[config.mk]
export PLATFORM = ihp-sg13g2
export DESIGN_NAME = fxp_addsub_pipe
export DESIGN_NICKNAME = d
export VERILOG_FILES = /design/src/rtl/fxp_pkg.sv /design/src/rtl/fxp_round_sat.sv /design/src/rtl/fxp_addsub_pipe.sv
export SDC_FILE = /design/constraint.sdc
export NUM_CORES = 1
export LEC_CHECK = 0
export BUFFER_PORTS_ARGS = -buffer_cell sg13g2_buf_2
export CAP_MARGIN = 30
export CORE_MARGIN = 25
export CORE_UTILIZATION = 51
export CTS_BUF_LIST = sg13g2_buf_16
export CTS_CLUSTER_DIAMETER = 80
export DETAILED_ROUTE_END_ITERATION = 12
export PLACE_DENSITY = 0.88
export SETUP_SLACK_MARGIN = 0.5
export SYNTH_ARGS = -nofsm -noshare
export SYNTH_HDL_FRONTEND = slang
export SYNTH_SLANG_ARGS = --single-unit
[constraint.sdc]
create_clock -name clk -period 0.9 [get_ports clk]
set_input_delay 0.18 -clock clk [delete_from_list [all_inputs] [get_ports clk]]
set_output_delay 0.18 -clock clk [all_outputs]
set_load 0.005 [all_outputs]
[src/rtl/fxp_pkg.sv]
// fxp_pkg: shared fixed-point helpers, saturation limits and operation encoding
package fxp_pkg;
  typedef enum logic {FXP_ADD, FXP_SUB} fxp_op_e;
  function automatic int fxp_imax(int x, int y);
    return x > y ? x : y;
  endfunction
  function automatic int fxp_im(int ia, int ib);
    return fxp_imax(ia, ib);
  endfunction
  function automatic int fxp_fm(int fa, int fb);
    return fxp_imax(fa, fb);
  endfunction
  function automatic int fxp_sw(int ia, int fa, int ib, int fb);
    return fxp_im(ia, ib) + fxp_fm(fa, fb) + 1;
  endfunction
  function automatic longint fxp_max(int i, int f);
    return (longint'(1) <<< (i + f - 1)) - 1;
  endfunction
  function automatic longint fxp_min(int i, int f);
    return -(longint'(1) <<< (i + f - 1));
  endfunction
endpackage

[src/rtl/fxp_round_sat.sv]
// fxp_round_sat: combinational requantise and saturate, round-half-up when FXP_ROUND_EN is defined
module fxp_round_sat
  import fxp_pkg::*;
#(
  parameter int II = 5,
  parameter int FI = 5,
  parameter int OI = 4,
  parameter int OF = 4
) (
  input  logic [II+FI-1:0] x,
  output logic [OI+OF-1:0] y,
  output logic             ovf,
  output logic             udf
);
  localparam int OW = OI + OF;
  localparam int RW = fxp_imax(II + 1, OI) + OF;
  localparam longint MAXV = fxp_max(OI, OF);
  localparam longint MINV = fxp_min(OI, OF);
  logic signed [RW-1:0] r;
  generate
    if (OF < FI) begin : g_drop
      localparam int D = FI - OF;
      logic signed [RW+D-1:0] xe;
      assign xe = (RW + D)'($signed(x));
`ifdef FXP_ROUND_EN
      logic signed [RW+D-1:0] xr;
      assign xr = xe + (RW + D)'(1 << (D - 1));
      assign r = RW'(xr >>> D);
`else
      assign r = RW'(xe >>> D);
`endif
    end else begin : g_pad
      assign r = RW'($signed(x)) <<< (OF - FI);
    end
  endgenerate
  always_comb begin
    ovf = longint'(r) > MAXV;
    udf = longint'(r) < MINV;
    y = ovf ? OW'(MAXV) : udf ? OW'(MINV) : r[OW-1:0];
  end
endmodule

[src/rtl/fxp_addsub_pipe.sv]
// fxp_addsub_pipe: 3-stage saturating fixed-point add/sub with valid/ready, rounding via FXP_ROUND_EN
module fxp_addsub_pipe
  import fxp_pkg::*;
#(
  parameter int IA = 4,
  parameter int FA = 5,
  parameter int IB = 3,
  parameter int FB = 5,
  parameter int IO = 4,
  parameter int FO = 4
) (
  input  logic             clk,
  input  logic             rst,
  input  logic             in_valid,
  output logic             in_ready,
  input  logic [IA+FA-1:0] a,
  input  logic [IB+FB-1:0] b,
  input  logic             op_sub,
  output logic             out_valid,
  input  logic             out_ready,
  output logic [IO+FO-1:0] sum,
  output logic             ovf,
  output logic             udf,
  input  logic             clr_flags,
  output logic             ovf_sticky,
  output logic             udf_sticky
);
  localparam int IM = fxp_im(IA, IB);
  localparam int FM = fxp_fm(FA, FB);
  localparam int SW = fxp_sw(IA, FA, IB, FB);
  localparam int OW = IO + FO;
  logic v1_q, v1_d, v2_q, v2_d, v3_q, v3_d;
  logic signed [SW-1:0] a1_q, a1_d, b1_q, b1_d, s2_q, s2_d, a_al, b_al;
  logic [OW-1:0] sum_q, sum_d, rs_sum;
  logic ovf_q, ovf_d, udf_q, udf_d, rs_ovf, rs_udf;
  logic ovfs_q, ovfs_d, udfs_q, udfs_d;
  logic adv;
  fxp_op_e op;
  fxp_round_sat #(.II(IM + 1), .FI(FM), .OI(IO), .OF(FO)) u_rs (
    .x(s2_q), .y(rs_sum), .ovf(rs_ovf), .udf(rs_udf)
  );
  always_comb begin
    op = fxp_op_e'(op_sub);
    adv = !v3_q | out_ready;
    a_al = SW'($signed(a)) <<< (FM - FA);
    b_al = SW'($signed(b)) <<< (FM - FB);
    v1_d = adv ? in_valid : v1_q;
    v2_d = adv ? v1_q : v2_q;
    v3_d = adv ? v2_q : v3_q;
    a1_d = (adv & in_valid) ? a_al : a1_q;
    b1_d = (adv & in_valid) ? (op == FXP_SUB ? -b_al : b_al) : b1_q;
    s2_d = (adv & v1_q) ? a1_q + b1_q : s2_q;
    sum_d = (adv & v2_q) ? rs_sum : sum_q;
    ovf_d = (adv & v2_q) ? rs_ovf : ovf_q;
    udf_d = (adv & v2_q) ? rs_udf : udf_q;
    ovfs_d = (v3_q & out_ready & ovf_q) | (ovfs_q & !clr_flags);
    udfs_d = (v3_q & out_ready & udf_q) | (udfs_q & !clr_flags);
  end
  always_ff @(posedge clk or negedge rst) begin
    if (!rst) begin
      v1_q <= 1'b0;
      v2_q <= 1'b0;
      v3_q <= 1'b0;
      a1_q <= '0;
      b1_q <= '0;
      s2_q <= '0;
      sum_q <= '0;
      ovf_q <= 1'b0;
      udf_q <= 1'b0;
      ovfs_q <= 1'b0;
      udfs_q <= 1'b0;
    end else begin
      v1_q <= v1_d;
      v2_q <= v2_d;
      v3_q <= v3_d;
      a1_q <= a1_d;
      b1_q <= b1_d;
      s2_q <= s2_d;
      sum_q <= sum_d;
      ovf_q <= ovf_d;
      udf_q <= udf_d;
      ovfs_q <= ovfs_d;
      udfs_q <= udfs_d;
    end
  end
  assign in_ready = adv;
  assign out_valid = v3_q;
  assign sum = sum_q;
  assign ovf = ovf_q;
  assign udf = udf_q;
  assign ovf_sticky = ovfs_q;
  assign udf_sticky = udfs_q;
endmodule

Word level (Yosys, flattened, before mapping)
Index checks and enable logic that the tools add are counted.
- add/subtract/negate cells: 2
- magnitude comparators: 2
- mux-type cells: 3
- bitwise gates (word level): 11
- reduce and logical (&&, ||, !) cells: 2
- operators by type and width (cell ; count):
    8-bit two-way mux ; 2
    9-bit by 10-bit adder with 10-bit output ; 1
    10-bit two-way mux ; 1
    8-bit negator with 10-bit output ; 1
    9-bit by 8-bit > comparator with 1-bit output (second input constant) ; 1
    9-bit by 8-bit < comparator with 1-bit output (second input constant) ; 1
    1-bit AND ; 8
    1-bit bitwise OR ; 3
    1-bit logical NOT ; 2
- register bits: 44
- bits of input ports: 23
- output and inout port bits: 14

Logic depth before layout (Yosys ltp)
Gate-level depths: netlist of run 1.
- depth after elaboration: 3
- mapped depth: 7

Hierarchy
From an unflattened synthesis of run 1, not the netlist that was laid out.
- cell total of the unflattened synthesis: 243
- area total of the unflattened synthesis: 4298.3 um^2
- by module, submodules not included (module ; times used ; cells each ; area each (um^2) ; seq. area each (um^2)):
    fxp_addsub_pipe ; 1 ; 218 ; 4027.9 ; 2106.5
    fxp_round_sat ; 1 ; 25 ; 270.3 ; 0.0

Worst setup path before layout of run 1
OpenSTA, ideal clock, no wires.
- kind: register -> register
- start: register b1_q[0]
- end: register s2_q[7]
- arrival time: 923 ps
- slack: -143 ps
- cell stages (with the launch flop): 7
- path buffers: 0
- cells stage by stage: dfrbpq_1 and3_1 nand3b_1 o21ai_1 o21ai_1 mux2_1 nand2_1
- word-level cells in the longest chain between the ends: 1
- RTL lines (item ; RTL line ; source):
    from (decl) ; fxp_addsub_pipe.sv:33 ; logic signed [SW-1:0] a1_q, a1_d, b1_q, b1_d, s2_q, s2_d, a_al, b_al;
    from (signal assigned) ; fxp_addsub_pipe.sv:65 ; b1_q <= '0;
    from (signal assigned) ; fxp_addsub_pipe.sv:77 ; b1_q <= b1_d;
    9-bit by 10-bit adder with 10-bit output ; fxp_addsub_pipe.sv:52 ; s2_d = (adv & v1_q) ? a1_q + b1_q : s2_q;
    to (signal assigned) ; fxp_addsub_pipe.sv:66 ; s2_q <= '0;
    to (signal assigned) ; fxp_addsub_pipe.sv:78 ; s2_q <= s2_d;
    to (decl) ; fxp_addsub_pipe.sv:33 ;
Every way passes these cells.
A chain may end at the register's enable or synchronous reset.

Final worst setup path of run 1
- start: register b1_q[0]
- end: register s2_q[8]
The elaborated chain is that of the path after synthesis.

==> results of run 1 <==
final cells by class:
class | count | area, um^2 | area share [%]
clock buffers | 9 | 408.2 | 6.779
clock inverters | 7 | 38.10 | 0.6327
inverters | 7 | 38.10 | 0.6327
multi-input cells | 182 | 1934 | 32.12
flip-flops and latches | 42 | 2079 | 34.53
repair buffers | 145 | 1524 | 25.31
synth_stat cells:
master and instances:
a221oi_1 2, nand3b_1 2, and3_1 2, and2_1 5, nor2_1 8, mux2_2 1, dfrbpq_1 42, nand3_1 5
or2_1 3, buf_2 3, o21ai_1 46, buf_1 7, nor4_1 1, inv_1 7, or3_1 1, a21o_1 1
nor3_1 1, nor2b_1 8, mux2_1 12, xor2_1 10, xnor2_1 12, nand2_1 39, a21oi_1 7, nand2_2 2
nand4_1 3, nand2b_1 11
routing by layer:
| layer | up-vias | part of all wire [%] | wire length, um |
|---|---|---|---|
| Metal4 | 0 | 4.4 | 370 |
| Metal3 | 74 | 38 | 3172 |
| Metal1 | 1151 | - | - |
| Metal2 | 925 | 58 | 4817 |
| Metal5 | - | 0 | 0 |
cells by family (layout without fill, tap and decap cells):
| kind of cell | after synthesis | in the layout | synth area share, % |
|---|---|---|---|
| compound gates | 56 | 56 | 12.99 |
| simple gates | 91 | 91 | 19.12 |
| flops | 42 | 42 | 51.15 |
| mux | 13 | 13 | 5.909 |
| buf+inv | 17 | 168 | 2.887 |
| xor+xnor | 22 | 22 | 7.939 |
critical path, cell delays in order (launching register included):
cell and delay (ps):
dfrbpq_2 190, and3_1 100, nand3b_1 120, o21ai_1 170
o21ai_1 100, buf_2 110, a21o_1 110, o21ai_1 80
report_power, final:
part	switching, mW	internal [mW]	total, mW
clock	0.608	1.47	2.08
combinational	1.30	1.68	2.97
sequential	0.309	3.44	3.75
registers in the layout (all words and copies together) (netlist names):
register and cells:
udf 1, out_valid 1, ovf_sticky 1, a1_q 9, v2_q 1, s2_q 9, b1_q 9, udf_sticky 1
sum 8, v1_q 1, ovf 1
worst max path at each step:
| stage | start | endpoint | slack [ps] | depth (start not counted) |
|---|---|---|---|---|
| after floorplan | b1_q[0] | s2_q[7] | -120 | 6 |
| after global placement | out_ready | s2_q[8] | -100 | 7 |
| after CTS | a1_q[0] | s2_q[7] | -140 | 7 |
| final | b1_q[0] | s2_q[8] | -210 | 7 |
| after global routing | a1_q[0] | s2_q[6] | -330 | 7 |
| after detailed placement | out_ready | s2_q[7] | -160 | 7 |
through the flow:
stage	worst slack, ps	util [%]	TNS, ps
after floorplan	-123.2	-	-485.9
after global placement	-99.89	64.56	-1687
after detailed placement	-157.8	64.56	-2439
after CTS	-139.3	75.31	-964.8
after global routing	-328.3	78.43	-2501
final	-205.2	78.43	-1340
repair_timing:
action / 4_1_cts / 5_1_grt
setup buffers: 24 / 8
endpoints found under the setup margin: 85 / 56
pin swaps: 27 / 11
resized for setup: 41 / 26
==> flow_summary.ini, run 1 <==
[route]
drt_iter0_markers = 130
remaining_drc_errors = 0
vias = 2150
dr.pass1.iters = 4
drt-vias-per-instance = 5.485
routed_wl_um = 8359
wl_per_cell_um = 21.32
ant_nets = 0

[clocking]
cts_root_buffer = buf_16
holdBufCountCts = 0
numCtsBuffers = 9
insertion_delay_ps = 160
cts_buffer_depth = 2
cts.sinks = 42
path_clk_slew_ps = 20
h-tree-depth = 3
cts_tree = built

[pwr]
peakVddDrop_v = 0.02142
powerDensity_nw_per_um2 = 1463
finalPower_mw = 8.810
p_leak_nw = 161.6

[logic_synthesis]
yosys-top-cells-area = dfrbpq_1 51%, o21ai_1 10%, nand2_1 7.0%, mux2_1 5.4%, xnor2_1 4.3%
synth_top_area_share_pct = 51.15
ys_warn_count = 1
synth.largest_area_cell = dfrbpq_1
syn_area_um2 = 4023
ys_seq_area_share_pct = 51.15
avgSynthCellArea_um2 = 16.69
syn_inst = 241
synth_nets = 264
yosysUniqueCellTypes = 26
synth-seq-cells = 42

[global_route]
antenna_found_initial = 0
use_metal2_pct = 16.78
grt_pass1_vias = 2092
grt_pass1_wl_um = 13100
grt_use_metal4_pct = 0.3536
grt_usage_pct = 5.967
use_metal3_pct = 7.843
grt_max_degree = 9
gr-total-overflow = 0
top_usage_layer = Metal2

[placement]
postPlaceCellArea_um2 = 4957
dp.cells = 344
io_buffers = 36
hpwl_um = 5954
place_congestion = 0.5265

[floorplanning]
taps = 0
fp.coreArea_um2 = 7679
die_x_um = 138.8
num_rows = 23
die_h_um = 138.8
start_util_pct = 52.39
ios = 37
die_area_um2 = 19270

[timing]
worstMarginPinSlew_ps = 237.7
worst_hold_slack_ps = 187.7
final.setup.worst_slack_ps = -205.2
period_needed_ps = 1105
slew_headroom_pct = 90.52
skew_ps = 4.239
drv_fanout = 0
drv_slew = 0
setup_viol = 8
rsz0062_at_grt = true
hold_viol = 0
max_freq_ghz = 0.9048
fin_crit_sh_pct = 122.8

[setup_path]
crit_path_end_kind = flop
critical_path_class = flop to flop
worstPathRequired_ps = 930
rr_endpoint = s2_q[8]
arrival_ps = 1140
r2r_setup_slack_ps = -210
r2r_start = b1_q[0]
worstPathMaxFanout = 4
setup.worst_path.start_class = flop
rr_worst_depth = 7

[layout]
stdcell_count = 392
diodes = 0
final_common_cell = buf_1
fillCellCount = 309
final_area_um2 = 6022
final_cell_mix = 72 x buf_1, 49 x buf_2, 46 x o21ai_1
final_nets = 410
layout-drive-gt1-share_pct = 30.36
area_delta_synth_final_pct = 49.71

[run_status]
outcome = finished with violations
violations = setup timing

[flow_run]
max_cap_violations = 0

[min_path]
hp-class = input pin to async pin
No activity file was read; power rests on OpenSTA's default activity.
==> run 2: changes to the inputs <==
Settings changed: MAX_ROUTING_LAYER set to Metal4.
==> flow_summary.ini, run 2 (same netlist as run 1, synthesis figures left out) <==
[pwr]
swShare_pct = 25.13
p_seq_share_pct = 42.6
p_comb_share_pct = 33.8
clockPowerShare_pct = 23.6
powerDensity_nw_per_um2 = 1463
power.switching_mw = 2.214
p_int_mw = 6.597
p_leak_nw = 161.6
peakVddDrop_v = 0.02145

[timing]
final.setup.worst_slack_ps = -208.6
fin_crit_sh_pct = 123.2
worstMarginPinSlew_ps = 236.2
skew_ps = 5.001
drv_slew = 0
hold_viol = 0
max_freq_ghz = 0.9021
setup_viol = 8
period_needed_ps = 1109
setup-tns-final_ps = -1333
slew_headroom_pct = 90.58
rsz0062_at_grt = true
drv_fanout = 0

[route]
ant_nets = 0
drt-vias-per-instance = 5.487
dr.pass1.iters = 4
routed_wl_um = 8375
remaining_drc_errors = 0
drt_iter0_markers = 123
vias = 2151
wl_per_cell_um = 21.36

[setup_path]
cp_common_cell = o21ai_1
rr_worst_depth = 7
slowest_delay_ps = 190
cp_slowest_cell = dfrbpq_2
arrival_ps = 1140
critical_path_class = flop to flop
worstPathMaxFanout = 4
path_cells = and3_1 > nand3b_1 > o21ai_1 > o21ai_1 > buf_2 > a21o_1 > o21ai_1
worstPathRequired_ps = 930
r2r_start = b1_q[0]
r2r_setup_slack_ps = -210
critPathBufInv = 1
crit_family = compound AO/OA/AOI/OAI gates
setup.worst_path.start_class = flop
rr_endpoint = s2_q[8]
crit_path_end_kind = flop

[clocking]
insertion_delay_ps = 160
numCtsBuffers = 9
cts_buffer_depth = 2
cts.sinks = 42
cts_root_buffer = buf_16
path_clk_slew_ps = 20
cts_tree = built
h-tree-depth = 3

[placement]
place_congestion = 0.6527
postPlaceCellArea_um2 = 4957
hpwl_um = 5954
io_buffers = 36

[floorplanning]
die_x_um = 138.8
die_area_um2 = 19270
fp.coreArea_um2 = 7679
taps = 0
die_h_um = 138.8
num_rows = 23
ios = 37
start_util_pct = 52.39

[layout]
final_nets = 410
layout-drive-gt1-share_pct = 30.36
area_delta_synth_final_pct = 49.71
final_area_um2 = 6022
final_common_cell = buf_1
final_cell_mix = 72 x buf_1, 49 x buf_2, 46 x o21ai_1
diodes = 0
reg.largest.list = a1_q: 9 flops, b1_q: 9 flops, s2_q: 9 flops

[global_route]
gr-total-overflow = 0
antenna_found_initial = 0
grt_max_degree = 9
grt_pass1_vias = 2117
grt_pass1_wl_um = 13100
grt_usage_pct = 8.269

[run_status]
violations = setup timing
outcome = finished with violations

[min_path]
hp-class = input pin to async pin

[flow_run]
max_cap_violations = 0
## run 2: cell counts in the layout (fill, tap and decap cells not counted)
Identical to the previous run, type by type.
## run 2: worst max-delay path by stage
| stage | startpoint | endpoint | slack [ps] | depth (start not counted) |
|---|---|---|---|---|
| finish | b1_q[0] | s2_q[8] | -210 | 7 |
| global route | a1_q[0] | s2_q[6] | -330 | 7 |
| CTS | a1_q[0] | s2_q[7] | -140 | 7 |
| detailed placement | out_ready | s2_q[7] | -160 | 7 |
| global placement | out_ready | s2_q[8] | -100 | 7 |
| floorplan | b1_q[0] | s2_q[7] | -120 | 6 |
## run 2: metal layers
layer	track usage, %	vias up	wire [um]
Metal4	0.3536	0	363
Metal2	16.74	928	4842
Metal3	7.843	68	3168
Metal1	-	1155	-
Metal5	-	-	0
## run 2: final cells by class
cell class	instances	area, um^2
timing repair buffer	145	1524
inverter	7	38.10
sequential	42	2079
fill	309	1657
multi-input combinational	182	1934
clock buffer	9	408.2
clock inverter	7	38.10
## run 2: stage by stage
step,worst slack (ps),std cells,hold WS (ps),power [mW],util [%]
after floorplan,-123.2,241,260.9,5.116,-
after global placement,-99.89,344,269.6,5.875,64.56
after detailed placement,-157.8,344,274.8,6.028,64.56
after CTS,-139.3,384,164.7,8.486,75.31
after global routing,-328.2,392,171.7,9.272,78.43
final,-208.6,392,187.5,8.812,78.43
## run 2: what timing repair did
| item | in CTS | in global routing |
|---|---|---|
| setup buffers | 24 | 8 |
| endpoints found under the setup margin | 85 | 56 |
| hold buffers | 0 | 0 |
| pin swaps | 27 | 11 |
| gates resized for setup | 41 | 26 |
## run 2: power groups by stage
stage                     registers (mW)  logic [mW]  clock network, mW
final                               3.75        2.98               2.08
after global routing                3.81        3.29               2.17
after CTS                           3.73        2.65               2.10
after detailed placement            3.73        2.29                  0
after global placement              3.70        2.17                  0
after floorplan                     3.68        1.43                  0
==> run 3: changes to the inputs <==
Settings changed: SETUP_SLACK_MARGIN 0.5 to not set.
==> flow_summary.ini, run 3 (same netlist as run 1, synthesis figures left out) <==
[clocking]
numCtsBuffers = 9
path_clk_slew_ps = 20
cts.sinks = 42
insertion_delay_ps = 160
h-tree-depth = 3
holdBufCountCts = 0
cts_tree = built
cts_buffer_depth = 2
cts_root_buffer = buf_16

[placement]
io_buffers = 36
postPlaceCellArea_um2 = 4961
hpwl_um = 6034
place_congestion = 0.6534

[global_route]
grt_pass1_wl_um = 12410
gr-total-overflow = 0
grt_usage_pct = 7.833
grt_pass1_vias = 2024
antenna_found_initial = 0
grt_max_degree = 9

[layout]
final_area_um2 = 5492
final_cell_mix = 58 x buf_1, 49 x buf_2, 46 x o21ai_1
layout-drive-gt1-share_pct = 23.14
diodes = 0
reg.largest.list = a1_q: 9 flops, b1_q: 9 flops, s2_q: 9 flops
final_util_pct = 71.53
fillCellCount = 331
final_common_cell = buf_1
final_nets = 381
area_delta_synth_final_pct = 36.54

[timing]
setup_viol = 6
rsz0062_at_grt = true
drv_slew = 0
hold_viol = 0
setup-tns-final_ps = -1309
worst_hold_slack_ps = 176.8
skew_ps = 2.234
worstMarginPinSlew_ps = 186.4
fin_crit_sh_pct = 130.5
period_needed_ps = 1175
max_freq_ghz = 0.8511
final.setup.worst_slack_ps = -274.9
drv_fanout = 0
slew_headroom_pct = 92.57

[pwr]
power.switching_mw = 2.080
clockPowerShare_pct = 25.1
p_leak_nw = 185.6
p_int_mw = 6.190
swShare_pct = 25.15
peakVddDrop_v = 0.01471
powerDensity_nw_per_um2 = 1506
p_seq_share_pct = 45.0
p_comb_share_pct = 29.9

[setup_path]
slowest_delay_ps = 190
r2r_setup_slack_ps = -270
path_cells = and3_1 > nand3b_1 > o21ai_1 > buf_1 > o21ai_1 > buf_2 > mux2_1 > nand2_1
worstPathRequired_ps = 940
critical_path_class = flop to flop
setup.worst_path.start_class = flop
cp_common_cell = o21ai_1
worstPathMaxFanout = 4
cp_slowest_cell = dfrbpq_2
arrival_ps = 1220
crit_path_end_kind = flop

[floorplanning]
taps = 0
die_area_um2 = 19270
start_util_pct = 52.39
ios = 37
die_h_um = 138.8
num_rows = 23
die_x_um = 138.8
fp.coreArea_um2 = 7679

[route]
vias = 2038
drt_iter0_markers = 121
remaining_drc_errors = 0
routed_wl_um = 7943
dr.pass1.iters = 4
ant_nets = 0
drt-vias-per-instance = 5.614
wl_per_cell_um = 21.88

[flow_run]
max_cap_violations = 0

[run_status]
violations = setup timing
outcome = finished with violations

[min_path]
hp-class = input pin to flop
==> run 3: cell types whose count changed in the layout (fill, tap and decap cells not counted), sizes merged <==
cell	previous run	this run
buf	154	125
==> run 3: worst paths after layout <==
kind | start | endpoint | depth (start not counted)
setup reg to reg | b1_q[1] | s2_q[7] | 8
hold / removal | clr_flags | udf_sticky | 2
min in group asynchronous | rst | sum[3] | 1
setup / recovery | b1_q[1] | s2_q[7] | 8
hold reg to reg | sum[2] | sum[2] | 2
max in group asynchronous | rst | b1_q[0] | 3
==> run 3: routing by layer <==
metal	routed length [um]	GRT usage [%]	up-vias
Metal5	0	-	-
Metal4	387	0.7072	0
Metal3	3087	7.916	64
Metal2	4468	14.85	883
Metal1	-	-	1091
==> run 3: layout make-up <==
cell class / count / area [um^2] / share of cell area, %
timing repair buffer: 116 / 1060 / 19.29
inverter: 7 / 38.10 / 0.6938
multi-input combinational: 182 / 1876 / 34.16
clock buffer: 9 / 408.2 / 7.433
sequential: 42 / 2072 / 37.73
clock inverter: 7 / 38.10 / 0.6938
==> run 3: repair_timing <==
item,CTS,global route
gates resized for setup,7,7
pin swaps,5,9
setup buffers,4,2
setup endpoints to repair,25,28
==> run 3: worst max-delay path, delay by kind of cell, from the launching register on <==
family	cells	cell delay (ps)
simple gates	3	260
mux	1	160
compound gates	2	220
flops	1	190
buf+inv	2	220
==> run 3: power groups by stage <==
stage               logic, mW  clock network [mW]  registers, mW
floorplan                1.38                   0           3.68
global placement         2.21                   0           3.68
detailed placement       2.33                   0           3.72
CTS                      2.44                2.11           3.71
global route             2.72                2.18           3.78
finish                   2.47                2.08           3.72
==> run 3: metrics by stage <==
| step | power, mW | setup slack, ps | instances |
|---|---|---|---|
| global route | 8.683 | -334.8 | 363 |
| detailed placement | 6.047 | -143.3 | 342 |
| finish | 8.270 | -274.9 | 363 |
| CTS | 8.255 | -192.0 | 362 |
| floorplan | 5.061 | -127.1 | 241 |
| global placement | 5.887 | -92.34 | 341 |
